--- config.mk ---
export PLATFORM = asap7
export DESIGN_NAME = mux_large_stream
export DESIGN_NICKNAME = d
export VERILOG_FILES = /design/src/rtl/mux_stream_pkg.sv /design/src/rtl/mux_large_stream_rr_arbiter.sv /design/src/rtl/mux_large_stream.sv
export SDC_FILE = /design/constraint.sdc
export NUM_CORES = 1
export LEC_CHECK = 0
export BUFFER_PORTS_ARGS = -buffer_cell BUFx2_ASAP7_75t_R
export CORE_MARGIN = 0.75
export CORE_UTILIZATION = 50
export CORNER = TC
export CTS_BUF_LIST = BUFx8_ASAP7_75t_R
export DETAILED_ROUTE_END_ITERATION = 7
export GPL_ROUTABILITY_DRIVEN = 1
export PLACE_DENSITY = 0.8
export SLEW_MARGIN = 10
export SYNTH_ARGS = -nofsm -noshare
export SYNTH_HDL_FRONTEND = slang
export SYNTH_SLANG_ARGS = --single-unit
--- constraint.sdc ---
# times in ps, capacitances in fF
create_clock -name clk -period 820 [get_ports clk]
set_clock_uncertainty 10 [all_clocks]
set_input_delay 82 -clock clk [delete_from_list [all_inputs] [get_ports clk]]
set_output_delay 82 -clock clk [all_outputs]
set_load 5 [all_outputs]
--- src/rtl/mux_stream_pkg.sv ---
// Shared definitions for the streaming channel multiplexer: mode encodings
// and the select-width helper.
package mux_stream_pkg;

  localparam logic MODE_SEL = 1'b0;
  localparam logic MODE_RR  = 1'b1;

  // Ceil(log2(n)) with a floor of 1, so a 2-channel mux still has a 1-bit select.
  function automatic int clog2_min1(input int n);
    int r;
    r = 32'sd1;
    for (int i = 1; i < 31; i++) begin
      r = ((32'sd1 << i) < n) ? i + 32'sd1 : r;
    end
    return r;
  endfunction

endpackage

--- src/rtl/mux_large_stream_rr_arbiter.sv ---
// Combinational round-robin arbiter: the first requester at or above ptr wins,
// wrapping modulo NUM_CH.
module rr_arbiter
  import mux_stream_pkg::*;
#(
  parameter int NUM_CH = 10,
  parameter int SEL_W  = clog2_min1(NUM_CH)
) (
  input  logic [NUM_CH-1:0] req,
  input  logic [SEL_W-1:0]  ptr,
  output logic [NUM_CH-1:0] grant,
  output logic [SEL_W-1:0]  grant_idx
);
  localparam int DW = 2 * NUM_CH;
  localparam logic [DW-1:0]     ONE_DW = {{(DW-1){1'b0}}, 1'b1};
  localparam logic [NUM_CH-1:0] ONE_N  = {{(NUM_CH-1){1'b0}}, 1'b1};

  logic [DW-1:0] req_dbl_s;
  int            idx_s;
  int            ch_s;

  // Upper copy of req covers the wrap-around; bits below ptr in the lower copy are masked.
  always_comb begin
    req_dbl_s = {req, req} & ~((ONE_DW << ptr) - ONE_DW);
    idx_s     = 32'sd0;
    for (int j = DW - 1; j >= 0; j--) begin
      idx_s = req_dbl_s[j] ? j : idx_s;
    end
    ch_s      = (idx_s >= NUM_CH) ? idx_s - NUM_CH : idx_s;
    grant     = (|req) ? (ONE_N << ch_s) : {NUM_CH{1'b0}};
    grant_idx = (|req) ? SEL_W'(ch_s) : {SEL_W{1'b0}};
  end

endmodule

--- src/rtl/mux_large_stream.sv ---
// N-channel streaming multiplexer with valid/ready handshakes, external-select
// or round-robin channel choice, and a single registered output stage.
module mux_large_stream
  import mux_stream_pkg::*;
#(
  parameter int NUM_CH = 10,
  parameter int WIDTH  = 8,
  parameter int SEL_W  = clog2_min1(NUM_CH)
) (
  input  logic                    clk,
  input  logic                    rst_n,
  input  logic [NUM_CH*WIDTH-1:0] in_data,
  input  logic [NUM_CH-1:0]       in_valid,
  output logic [NUM_CH-1:0]       in_ready,
  input  logic                    mode,
  input  logic [SEL_W-1:0]        sel,
  input  logic                    clr_err,
  output logic [WIDTH-1:0]        out_data,
  output logic [SEL_W-1:0]        out_ch,
  output logic                    out_valid,
  input  logic                    out_ready,
  output logic                    sel_err
);
  localparam logic [NUM_CH-1:0] ONE_N    = {{(NUM_CH-1){1'b0}}, 1'b1};
  localparam logic [SEL_W-1:0]  LAST_CH  = SEL_W'(NUM_CH - 1);
  localparam logic [SEL_W:0]    NUM_CH_W = (SEL_W + 1)'(NUM_CH);

  logic [NUM_CH-1:0] rr_grant_s;
  logic [SEL_W-1:0]  rr_idx_s;
  logic [NUM_CH-1:0] grant_s;
  logic [SEL_W-1:0]  grant_idx_s;
  logic              sel_bad_s;
  logic              can_accept_s;
  logic              xfer_s;

  logic [WIDTH-1:0]  out_data_q, out_data_d;
  logic [SEL_W-1:0]  out_ch_q, out_ch_d;
  logic              out_valid_q, out_valid_d;
  logic              sel_err_q, sel_err_d;
  logic [SEL_W-1:0]  rr_ptr_q, rr_ptr_d;

  rr_arbiter #(.NUM_CH(NUM_CH), .SEL_W(SEL_W)) u_arb (
    .req       (in_valid),
    .ptr       (rr_ptr_q),
    .grant     (rr_grant_s),
    .grant_idx (rr_idx_s)
  );

  // Channel grant: round-robin winner, or the selected channel when in range.
  always_comb begin
    grant_s     = {NUM_CH{1'b0}};
    grant_idx_s = {SEL_W{1'b0}};
    sel_bad_s   = 1'b0;
    if (mode == MODE_RR) begin
      grant_s     = rr_grant_s;
      grant_idx_s = rr_idx_s;
    end else if ({1'b0, sel} < NUM_CH_W) begin
      grant_s     = in_valid & (ONE_N << sel);
      grant_idx_s = sel;
    end else begin
      sel_bad_s   = 1'b1;
    end
  end

  assign can_accept_s = ~out_valid_q | out_ready;
  assign in_ready     = grant_s & {NUM_CH{can_accept_s}};
  assign xfer_s       = |(in_valid & in_ready);

  // Next state of the output stage, round-robin pointer and sticky select error.
  always_comb begin
    out_data_d  = out_data_q;
    out_ch_d    = out_ch_q;
    out_valid_d = out_valid_q;
    rr_ptr_d    = rr_ptr_q;
    if (xfer_s) begin
      out_data_d  = in_data[int'(grant_idx_s) * WIDTH +: WIDTH];
      out_ch_d    = grant_idx_s;
      out_valid_d = 1'b1;
    end else if (out_ready) begin
      out_valid_d = 1'b0;
    end else begin
      out_valid_d = out_valid_q;
    end
    if (xfer_s && (mode == MODE_RR)) begin
      rr_ptr_d = (grant_idx_s == LAST_CH) ? {SEL_W{1'b0}} : grant_idx_s + {{(SEL_W-1){1'b0}}, 1'b1};
    end else begin
      rr_ptr_d = rr_ptr_q;
    end
    if (sel_bad_s) begin
      sel_err_d = 1'b1;
    end else if (clr_err) begin
      sel_err_d = 1'b0;
    end else begin
      sel_err_d = sel_err_q;
    end
  end

  // State registers.
  always_ff @(posedge clk or negedge rst_n) begin
    if (!rst_n) begin
      out_data_q  <= {WIDTH{1'b0}};
      out_ch_q    <= {SEL_W{1'b0}};
      out_valid_q <= 1'b0;
      sel_err_q   <= 1'b0;
      rr_ptr_q    <= {SEL_W{1'b0}};
    end else begin
      out_data_q  <= out_data_d;
      out_ch_q    <= out_ch_d;
      out_valid_q <= out_valid_d;
      sel_err_q   <= sel_err_d;
      rr_ptr_q    <= rr_ptr_d;
    end
  end

  assign out_data  = out_data_q;
  assign out_ch    = out_ch_q;
  assign out_valid = out_valid_q;
  assign sel_err   = sel_err_q;

endmodule

==> results of run 1 <==
kinds of logic (layout without fill, tap and decap cells):
family / count (synthesis) / count (layout) / share of synthesized area
AO/OA/AOI/OAI: 170 / 170 / 0.4365
AND/OR/NAND/NOR: 154 / 154 / 0.3052
buffers and inverters: 59 / 149 / 0.1008
XOR/XNOR: 2 / 2 / 0.007334
other: 1 / 18 / 0.0009566
flip-flops: 18 / 18 / 0.1492
layout make-up:
| type | count | area [um2] | share of cell area |
|---|---|---|---|
| tie cells | 18 | 0.7873 | 0.01448 |
| multi-input cells | 326 | 34.25 | 0.6299 |
| clock buffers | 3 | 0.5249 | 0.009654 |
| repair buffers | 122 | 8.894 | 0.1636 |
| well taps | 70 | 2.041 | 0.03754 |
| inverters | 24 | 1.050 | 0.01931 |
| flip-flops and latches | 18 | 6.823 | 0.1255 |
cell usage in the layout, fill, tap and decap left out, types with 2 or more instances in the layout:
master,synthesis,routed
AND2x2_ASAP7_75t_R,40,40
NAND2x1_ASAP7_75t_R,54,54
DFFASRHQNx1_ASAP7_75t_R,18,18
OR2x2_ASAP7_75t_R,12,12
AO221x1_ASAP7_75t_R,2,2
AND4x1_ASAP7_75t_R,5,5
AOI211x1_ASAP7_75t_R,8,8
AO21x1_ASAP7_75t_R,36,36
OR4x1_ASAP7_75t_R,7,7
AOI22x1_ASAP7_75t_R,11,11
OR3x1_ASAP7_75t_R,5,5
NAND3x1_ASAP7_75t_R,2,2
BUFx8_ASAP7_75t_R,0,3
AO32x1_ASAP7_75t_R,15,15
OAI21x1_ASAP7_75t_R,26,26
AOI21x1_ASAP7_75t_R,9,9
BUFx2_ASAP7_75t_R,18,122
OA22x2_ASAP7_75t_R,4,4
OA211x2_ASAP7_75t_R,25,25
NOR2x1_ASAP7_75t_R,10,10
OA21x2_ASAP7_75t_R,26,26
INVx1_ASAP7_75t_R,24,24
AND3x1_ASAP7_75t_R,15,15
TIEHIx1_ASAP7_75t_R,1,18
OA31x2_ASAP7_75t_R,2,2
worst reg2reg max path: stages (launching register included):
cell and delay (ps):
DFFASRHQNx1_ASAP7_75t_R 113, OA211x2_ASAP7_75t_R 82, OAI21x1_ASAP7_75t_R 19, OA22x2_ASAP7_75t_R 32, AND3x2_ASAP7_75t_R 46, OR4x1_ASAP7_75t_R 30
AND3x1_ASAP7_75t_R 97, AND3x1_ASAP7_75t_R 98, OAI21x1_ASAP7_75t_R 25, AO32x1_ASAP7_75t_R 36, AOI22x1_ASAP7_75t_R 16
registers in the layout, summed over array words and instances (netlist names):
signal / flops
rr_ptr_q: 4
sel_err: 1
out_ch: 4
out_valid: 1
out_data: 8
worst paths after layout:
| path | slack (ps) | endpoint | cells past startpoint | startpoint |
|---|---|---|---|---|
| setup / recovery | 195 | out_data[5] | 10 | rr_ptr_q[1] |
| hold / removal | 36 | sel_err | 2 | clr_err |
| setup reg to reg | 195 | out_data[5] | 10 | rr_ptr_q[1] |
| hold reg to reg | 48 | sel_err | 1 | sel_err |
| max in group asynchronous | 743 | rr_ptr_q[3] | 1 | rst_n |
| min in group asynchronous | 38 | out_ch[0] | 1 | rst_n |
power groups by stage:
stage                     Combinational [mW]  Sequential (mW)  Clock, mW
final                                  0.364           0.0677     0.0213
after floorplan                        0.354           0.0552          0
after detailed placement               0.359           0.0680          0
after global placement                 0.357           0.0674          0
after global routing                   0.378           0.0690     0.0221
after CTS                              0.361           0.0674     0.0211
through the flow:
step | utilization | cell area (um2) | power [mW]
after floorplan | - | 46.47 | 0.4096
after global placement | 0.5995 | 53.84 | 0.4241
after detailed placement | 0.5995 | 53.84 | 0.4274
after CTS | 0.6054 | 54.37 | 0.4495
after global routing | 0.6054 | 54.37 | 0.4692
final | 0.6054 | 54.37 | 0.4527
routing by layer:
layer,up-vias,wire (um)
M6,0,0
M1,1658,-
M5,0,49
M7,-,0
M4,81,188
M3,420,623
M2,2326,422
==> qor.yml, run 1 <==
buffer_ports.inserted: 122
clock_latency_ps: 44
grt_setup_unrepaired: "no"
syn-mean-instance-area_um2: 0.1132
crit_family: "simple AND/OR/NAND/NOR gates"
leakage_nw: 42.71
clkSlewWorstSetupHoldPaths_ps: 15
least_setup_slack_across_all_paths_after_layout_ps: 194.9
synth-main-ff-cell: "DFFASRHQNx1_ASAP7_75t_R"
status: "complete, no violations"
critical_path.cell_chain: "OA211x2 > OAI21x1 > OA22x2 > AND3x2 > OR4x1 > AND3x1 > AND3x1 > OAI21x1 > AO32x1 > AOI22x1"
synth_area_um2: 45.72
final_layout_size_suffix_gt1_frac: 0.4736
power_density_over_the_cells_nw_per_um2: 8327
grt_start_max_net_pins: 37
timing.critical_path.fanout_max: 19
core_area_um2: 89.81
post_synth_main_area_contributors: "DFFASRHQNx1_ASAP7_75t_R 15%, NAND2x1_ASAP7_75t_R 10%, AND2x2_ASAP7_75t_R 7.7%"
netlist.area_leader.share: 0.1492
grt_util_m2: 0.2773
detail_route.drc_violations: 0
ys_ff_latch: 18
ys.warnings.count: 1
clock_tree.buffer_depth: 2
achievable-frequency_mhz: 1600
cts-resized-gates: 0
max_stage_delay_ps: 113
timing.critical_path.arrival_ps: 638
worst_ir_drop_vdd_uv: 3136
cts_made_buffers: 3
final_min_period_over_clock_period: 0.7623
routed-via-count: 4485
p_int_mw: 0.2166
wire_per_inst_um: 2.208
finalWirelength_mm: 1.283
dpl.hpwl_mm: 1.008
preCtsSetupSlack_ps: 203.4
via_count_of_the_first_global_routing_pass: 4160
initial_utilization: 0.5091
sw_frac_of_total: 0.5215
ys_seq_area_frac: 0.1492
final_cells: 581
fp-row-count: 35
synth.distinct_cells: 40
firstDrtPassIters: 4
drt_first_iter_violations: 80
path_class: "flop to flop"
design.final.nets: 612
grt.busiest_layer: "M2"
gr-usage-m4: 0.03586
avgViaCountPerCell: 7.719
tightestPinTransition_ps: 185.5
power.combinational.fraction: 0.803
maxSlewViolCount: 0
routabilityCongestion: 0.5929
ios: 123
cts_tree: "built"
min_path_type: "input pin to flop"
setup_viol_count_final: 0
area.growth.synth_to_final_pct: 18.91
numClockSinks: 18
power.net_switching_mw: 0.2361
fin_crit_ps: 625.1
cts.hold.buffers_added: 0
wire_length_of_the_first_global_routing_pass_mm: 1.991
cp-end-kind: "flop"
clockRootBuffer: "BUFx8_ASAP7_75t_R"
postCtsSetupBuffers: 0
worst_path_max_delay_cell: "DFFASRHQNx1_ASAP7_75t_R"
startpoint_type: "flop"
synth.most_common_cell: "NAND2x1_ASAP7_75t_R"
htree_levels: 1
synth_async_sr_flop_share: 1.000
chipHeight_um: 11.06
commonest_cells_in_the_synthesized_netlist: "54 x NAND2x1_ASAP7_75t_R, 40 x AND2x2_ASAP7_75t_R, 36 x AO21x1_ASAP7_75t_R"
placed_cells: 578
cap_viol_max_count: 0
fin_worst_hold_slack_ps: 36.41
globalRouteOverflowTotal: 0
hold_viol: 0
insertedDiodeCount: 0
synth_top_cell_by_area: "DFFASRHQNx1_ASAP7_75t_R"
final.setup.tns_ps: 0
timing.max_slew.rel_slack: 0.4202
die_x_um: 11.06
critical_path.n_buffers_inverters: 0
p_clk_frac: 0.047
postRouteAntennaNets: 0
grt_util_all_layers: 0.1234
die_area_um2: 122.4
use_m3: 0.2619
critPathRequiredTime_ps: 833
seqPwrFrac: 0.150
synth_cells: 404
fill_cells: 529
No activity file was read; power rests on OpenSTA's default activity.
==> run 2: changes to the inputs <==
--- a/config.mk
+++ b/config.mk
@@ -7,7 +7,7 @@
 export LEC_CHECK = 0
 export BUFFER_PORTS_ARGS = -buffer_cell BUFx2_ASAP7_75t_R
 export CORE_MARGIN = 0.75
-export CORE_UTILIZATION = 50
+export CORE_UTILIZATION = 48
 export CORNER = TC
 export CTS_BUF_LIST = BUFx8_ASAP7_75t_R
 export DETAILED_ROUTE_END_ITERATION = 7
==> constraint.sdc (replaced) <==
# times in ps, capacitances in fF
create_clock -name clk -period 543 [get_ports clk]
set_clock_uncertainty 10 [all_clocks]
set_input_delay 54.3 -clock clk [delete_from_list [all_inputs] [get_ports clk]]
set_output_delay 54.3 -clock clk [all_outputs]
set_load 5 [all_outputs]
==> run 2 against run 1 <==
  * Sequential cell count unchanged
  * Combinational power up 56%
  * Sequential share of layout area down 0.24 points
  * Largest cell class unchanged
==> qor.yml, run 2 (synthesized netlist as in run 1, its figures left out) <==
final.setup.tns_ps: 0  # unchanged
commonest_cells_after_routing_fill_and_taps_aside: "122 x BUFx2_ASAP7_75t_R, 54 x NAND2x1_ASAP7_75t_R, 40 x AND2x2_ASAP7_75t_R"  # unchanged
min_to: "sel_err"  # unchanged
layout_commonest_cell: "BUFx2_ASAP7_75t_R"  # unchanged
grt_start_max_net_pins: 33  # was 37
hold_path.startpoint: "clr_err"  # unchanged
avgViaCountPerCell: 7.496  # was 7.719
cts.hold.buffers_added: 0  # unchanged
clock_latency_ps: 45  # was 44 ps
fin_crit_ps: 523.9
ios: 123  # unchanged
cts_tree: "built"  # unchanged
buffer_ports.inserted: 122  # unchanged
setup_viol_count_final: 0  # unchanged
tightestPinTransition_ps: 123.2  # was 185.5 ps
worst_ir_drop_vdd_uv: 4081  # was 3136 uV
worstReg2RegEnd: "out_ch[1]"  # was out_data[5]
wire_length_of_the_first_global_routing_pass_mm: 1.923  # was 1.991 mm
path_class: "flop to output pin"  # was flop to flop
area.growth.synth_to_final_pct: 21.27  # was 18.91%
critPathRequiredTime_ps: 479  # was 833 ps
routed-via-count: 4430  # was 4485
cap_viol_max_count: 0  # unchanged
timing.critical_path.arrival_ps: 460  # was 638 ps
firstDrtPassIters: 4  # unchanged
timing.critical_path.fanout_max: 16  # was 19
post-route-cell-area_um2: 55.45  # was 54.37 um2
die_x_um: 11.26  # was 11.06 um
postRouteAntennaNets: 0  # unchanged
htree_levels: 1  # unchanged
die_area_um2: 126.8  # was 122.4 um2
drt_first_iter_violations: 125  # was 80
min_path_type: "input pin to flop"  # unchanged
initial_utilization: 0.4978  # was 0.5091
clock_tree.buffer_depth: 2  # unchanged
startpoint_type: "flop"  # unchanged
worst_reg_to_reg_setup_slack_ps: 21  # was 195 ps
routabilityCongestion: 0.5853  # was 0.5929
fin_worst_hold_slack_ps: 8.425  # was 36.41 ps
worstRegToRegCells: 10  # unchanged
finalWirelength_mm: 1.230  # was 1.283 mm
power_density_over_the_cells_nw_per_um2: 12560  # was 8327 nW/um2
hold_viol: 0  # unchanged
insertedDiodeCount: 0  # unchanged
via_count_of_the_first_global_routing_pass: 4088  # was 4160
maxSlewViolCount: 0  # unchanged
largest_register_ffs: 8  # unchanged
wire_per_inst_um: 2.081  # was 2.208 um
whs_path_depth: 2  # unchanged
cts-resized-gates: 0  # unchanged
final_layout_size_suffix_gt1_frac: 0.4837  # was 0.4736
core_area_um2: 91.85  # was 89.81 um2
design.final.nets: 621  # was 612
grt_util_all_layers: 0.1167  # was 0.1234
dpl.hpwl_um: 987.9  # was 1.008 mm
chipHeight_um: 11.26  # was 11.06 um
fp-row-count: 35  # unchanged
cp-end-kind: "output pin"  # was flop
grt_setup_unrepaired: "no"  # unchanged
rr_startpoint: "rr_ptr_q[2]"  # was rr_ptr_q[1]
status: "complete, no violations"  # unchanged
leakage_nw: 44.26  # was 42.71 nW
clockRootBuffer: "BUFx8_ASAP7_75t_R"  # unchanged
detail_route.drc_violations: 0  # unchanged
globalRouteOverflowTotal: 0  # unchanged
final_min_period_over_clock_period: 0.9649
achievable-frequency_mhz: 1909
totalPowerFinal_mw: 0.6962  # was 0.4527 mW
placed_area_um2: 54.75  # was 53.84 um2
timing.max_slew.rel_slack: 0.6151  # was 0.4202
numClockSinks: 18  # unchanged
cts_made_buffers: 3  # unchanged
fill_cells: 541  # was 529
postCtsSetupBuffers: 0  # unchanged
clkSlewWorstSetupHoldPaths_ps: 15  # about the same
-- run 2: cell types whose count changed in the layout (fill, tap and decap cells not counted), sizes merged --
cell,delta
BUF,+10
-- run 2: how the worst max path moves through the flow --
| stage | from | endpoint | cells past startpoint | slack [ps] |
|---|---|---|---|---|
| 6_report | rr_ptr_q[2] | in_ready[9] | 9 | 19 |
| 5_1_grt | rr_ptr_q[0] | out_ch[1] | 10 | 7 |
| 4_1_cts | rr_ptr_q[2] | in_ready[9] | 9 | 23 |
| 3_5_place_dp | rr_ptr_q[0] | out_ch[1] | 10 | 29 |
| 3_3_place_gp | rr_ptr_q[0] | out_ch[1] | 10 | 33 |
| 2_1_floorplan | rr_ptr_q[0] | rr_ptr_q[3] | 13 | 83 |
-- run 2: metal layers --
| metal | GRT usage | wire length, um | vias to the layer above |
|---|---|---|---|
| M7 | 0 | 0 | - |
| M4 | 0.03004 | 177 | 81 |
| M2 | 0.2602 | 405 | 2299 |
| M3 | 0.2434 | 585 | 373 |
| M1 | - | - | 1677 |
| M6 | 0 | 0 | 0 |
| M5 | 0.03121 | 62 | 0 |
-- run 2: worst max-delay path, cell delays in order (launching register included) --
cell                     delay [ps]
DFFASRHQNx1_ASAP7_75t_R          99
OA211x2_ASAP7_75t_R              68
AO32x1_ASAP7_75t_R               37
OA22x2_ASAP7_75t_R               31
AND3x2_ASAP7_75t_R               32
OR4x1_ASAP7_75t_R                48
NAND2x1_ASAP7_75t_R              19
AO32x1_ASAP7_75t_R               28
AND2x2_ASAP7_75t_R               21
BUFx2_ASAP7_75t_R                26
-- run 2: final cells by class --
| class | instances | area, um2 | area share |
|---|---|---|---|
| clock buffers | 4 | 0.6998 | 0.01262 |
| inverters | 24 | 1.050 | 0.01893 |
| multi-input cells | 326 | 34.25 | 0.6177 |
| flip-flops and latches | 18 | 6.823 | 0.1231 |
| well taps | 70 | 2.041 | 0.03681 |
| tie cells | 18 | 0.7873 | 0.01420 |
| repair buffers | 131 | 9.798 | 0.1767 |
-- run 2: report_power, final --
part	switching [mW]	internal, mW	total [mW]
logic	0.323	0.246	0.569
registers	0.0183	0.0710	0.0892
clock network	0.0133	0.0249	0.0382
total	0.354	0.342	0.696
-- run 2: per-stage QoR --
stage | util | setup slack, ps | instances
2_1_floorplan | - | 83.37 | 421
3_3_place_gp | 0.5960 | 33.11 | 587
3_5_place_dp | 0.5960 | 28.83 | 587
4_1_cts | 0.6037 | 23.12 | 591
5_1_grt | 0.6037 | 7.268 | 591
6_report | 0.6037 | 19.06 | 591
==> run 3: changes to the inputs <==
--- a/config.mk
+++ b/config.mk
@@ -6,7 +6,6 @@
 export NUM_CORES = 1
 export LEC_CHECK = 0
 export BUFFER_PORTS_ARGS = -buffer_cell BUFx2_ASAP7_75t_R
-export CORE_MARGIN = 0.75
 export CORE_UTILIZATION = 48
 export CORNER = TC
 export CTS_BUF_LIST = BUFx8_ASAP7_75t_R
==> run 3 against run 2 <==
  * Global-route usage decreased by 0.72 points
  * Count of clock-buffer cells in the layout unchanged
  * Sequential share of layout area barely moved
  * Non-clock buffer count grew 1
  * First-iteration DRC count is 25% lower
  * Worst hold slack lost 0.29 ps
  * Maximum frequency is essentially flat
  * Critical path depth is 1 higher
  * Sequential cell count unchanged
==> qor.yml, run 3 (synthesized netlist as in run 1, its figures left out) <==
detail_route.drc_violations: 0  # unchanged
status: "complete, no violations"  # unchanged
m3RoutedLength_um: 605  # was 585 um
highest-signal-layer: "M5"  # unchanged
wire_length_of_the_first_global_routing_pass_mm: 1.955  # was 1.923 mm
max_stage_delay_ps: 89  # was 99 ps
cts_tree: "built"  # unchanged
globalRouteOverflowTotal: 0  # unchanged
grt_setup_unrepaired: "no"  # unchanged
area.growth.synth_to_final_pct: 21.33  # was 21.27%
chipHeight_um: 11.76  # was 11.26 um
critical_path_depth: 10  # was 9
crit_family: "compound AO/OA/AOI/OAI gates"  # unchanged
htree_levels: 1  # unchanged
finalWirelength_mm: 1.296  # was 1.230 mm
buffer_ports.inserted: 122  # unchanged
final_cells: 592  # was 591
die_x_um: 11.76  # was 11.26 um
core_area_um2: 91.85  # unchanged
wl_m4_um: 213  # was 177 um
timing.critical_path.arrival_ps: 542  # was 460 ps
leakage_nw: 44.22  # was 44.26 nW
routed-via-count: 4408  # was 4430
maxSlewViolCount: 0  # unchanged
setup_viol_count_final: 0  # unchanged
grt_util_all_layers: 0.1095  # was 0.1167
firstDrtPassIters: 4  # unchanged
layout_commonest_cell: "BUFx2_ASAP7_75t_R"  # unchanged
cts.hold.buffers_added: 0  # unchanged
whs_path_depth: 2  # unchanged
clkSlewWorstSetupHoldPaths_ps: 16  # was 15 ps
clock_latency_ps: 45  # about the same
wl_m2_um: 417  # was 405 um
cp-end-kind: "flop"  # was output pin
final_layout_size_suffix_gt1_frac: 0.4847  # was 0.4837
worst_path_max_delay_cell: "DFFASRHQNx1_ASAP7_75t_R"  # unchanged
power_density_over_the_cells_nw_per_um2: 12600  # was 12560 nW/um2
clock_tree.buffer_depth: 2  # unchanged
initial_utilization: 0.4978  # unchanged
cts-resized-gates: 0  # unchanged
achievable-frequency_mhz: 1910  # was 1909 MHz
cp_common_cell: "OA21x2_ASAP7_75t_R"  # was AO32x1_ASAP7_75t_R
critPathRequiredTime_ps: 561  # was 479 ps
cap_viol_max_count: 0  # unchanged
commonest_cells_after_routing_fill_and_taps_aside: "122 x BUFx2_ASAP7_75t_R, 54 x NAND2x1_ASAP7_75t_R, 40 x AND2x2_ASAP7_75t_R"  # unchanged
drt_first_iter_violations: 94  # was 125
fin_crit_ps: 523.5  # was 523.9 ps
timing.critical_path.fanout_max: 16  # unchanged
worst_ir_drop_vdd_uv: 4038  # was 4081 uV
cts_made_buffers: 3  # unchanged
min_path_type: "input pin to flop"  # unchanged
fp-row-count: 35  # unchanged
insertedDiodeCount: 0  # unchanged
final_min_period_over_clock_period: 0.9641  # was 0.9649
timing.max_slew.rel_slack: 0.6137  # was 0.6151
design.final.nets: 622  # was 621
ios: 123  # unchanged
largest_register_ffs: 8  # unchanged
startpoint_type: "flop"  # unchanged
hold_viol: 0  # unchanged
worstRegToRegCells: 10  # unchanged
tightestPinTransition_ps: 123.6  # was 123.2 ps
critical_path.n_buffers_inverters: 0  # was 1
clockRootBuffer: "BUFx8_ASAP7_75t_R"  # unchanged
via_count_of_the_first_global_routing_pass: 4019  # was 4088
numClockSinks: 18  # unchanged
wire_per_inst_um: 2.189  # was 2.081 um
avgViaCountPerCell: 7.446  # was 7.496
die_area_um2: 138.3  # was 126.8 um2
postRouteAntennaNets: 0  # unchanged
placed_cells: 588  # was 587
critical_path.cell_chain: "OA211x2 > AOI22x1 > AND4x2 > AOI22x1 > AND3x1 > OA21x2 > OA21x2 > AO221x1 > NOR2x2 > OA21x2"  # was OA211x2 > AO32x1 > OA22x2 > AND3x2 > OR4x1 > NAND2x1 > AO32x1 > AND2x2 > BUFx2
grt_start_max_net_pins: 33  # unchanged
dpl.hpwl_mm: 1.049  # was 987.9 um
path_class: "flop to flop"  # was flop to output pin
postCtsSetupBuffers: 0  # unchanged
final.setup.tns_ps: 0  # unchanged
totalPowerFinal_mw: 0.6992  # was 0.6962 mW
routabilityCongestion: 0.5736  # was 0.5853
[run 3: cell count changes in the layout (fill, tap and decap cells not counted), sizes merged]
| cell | previous run | this run |
|---|---|---|
| BUF | 135 | 136 |
[run 3: layer usage]
metal / track usage / vias to the layer above
M4: 0.03800 / 75
M7: 0 / -
M1: - / 1680
M5: 0.02209 / 0
M3: 0.2263 / 382
M6: 0 / 0
M2: 0.2442 / 2271
[run 3: layout make-up]
| class | instances | area, um2 |
|---|---|---|
| timing repair buffer | 132 | 9.827 |
| tap | 70 | 2.041 |
| inverter | 24 | 1.050 |
| fill | 526 | 36.38 |
| multi-input combinational | 326 | 34.25 |
| tie | 18 | 0.7873 |
| sequential | 18 | 6.823 |
| clock buffer | 4 | 0.6998 |
[run 3: final timing paths]
check / startpoint / end / slack (ps)
max: rr_ptr_q[3] / out_ch[1] / 19
min: clr_err / sel_err / 8
max reg2reg: rr_ptr_q[3] / out_ch[1] / 19
min reg2reg: sel_err / sel_err / 46
max in group asynchronous: rst_n / out_ch[1] / 495
min in group asynchronous: rst_n / out_data[2] / 8
[run 3: report_power, final]
part           internal [mW]  total, mW  switching, mW
clock                 0.0249     0.0390         0.0141
combinational          0.246      0.570          0.324
sequential            0.0709     0.0900         0.0191
total                  0.342      0.699          0.357
[run 3: worst reg2reg max path: cells and delay by family, from the launching register on]
kind            cells  stage delay, ps
simple gates        3             132
flops               1              89
compound gates      7             275
[run 3: stage by stage]
step	util	hold WS (ps)	area, um2	setup WS [ps]
global route	0.6040	8.459	55.48	4.885
floorplan	-	23.14	46.47	83.37
CTS	0.6040	8.329	55.48	25.83
global placement	0.5963	46.57	54.78	36.56
detailed placement	0.5963	47.13	54.78	27.46
finish	0.6040	8.135	55.48	19.48
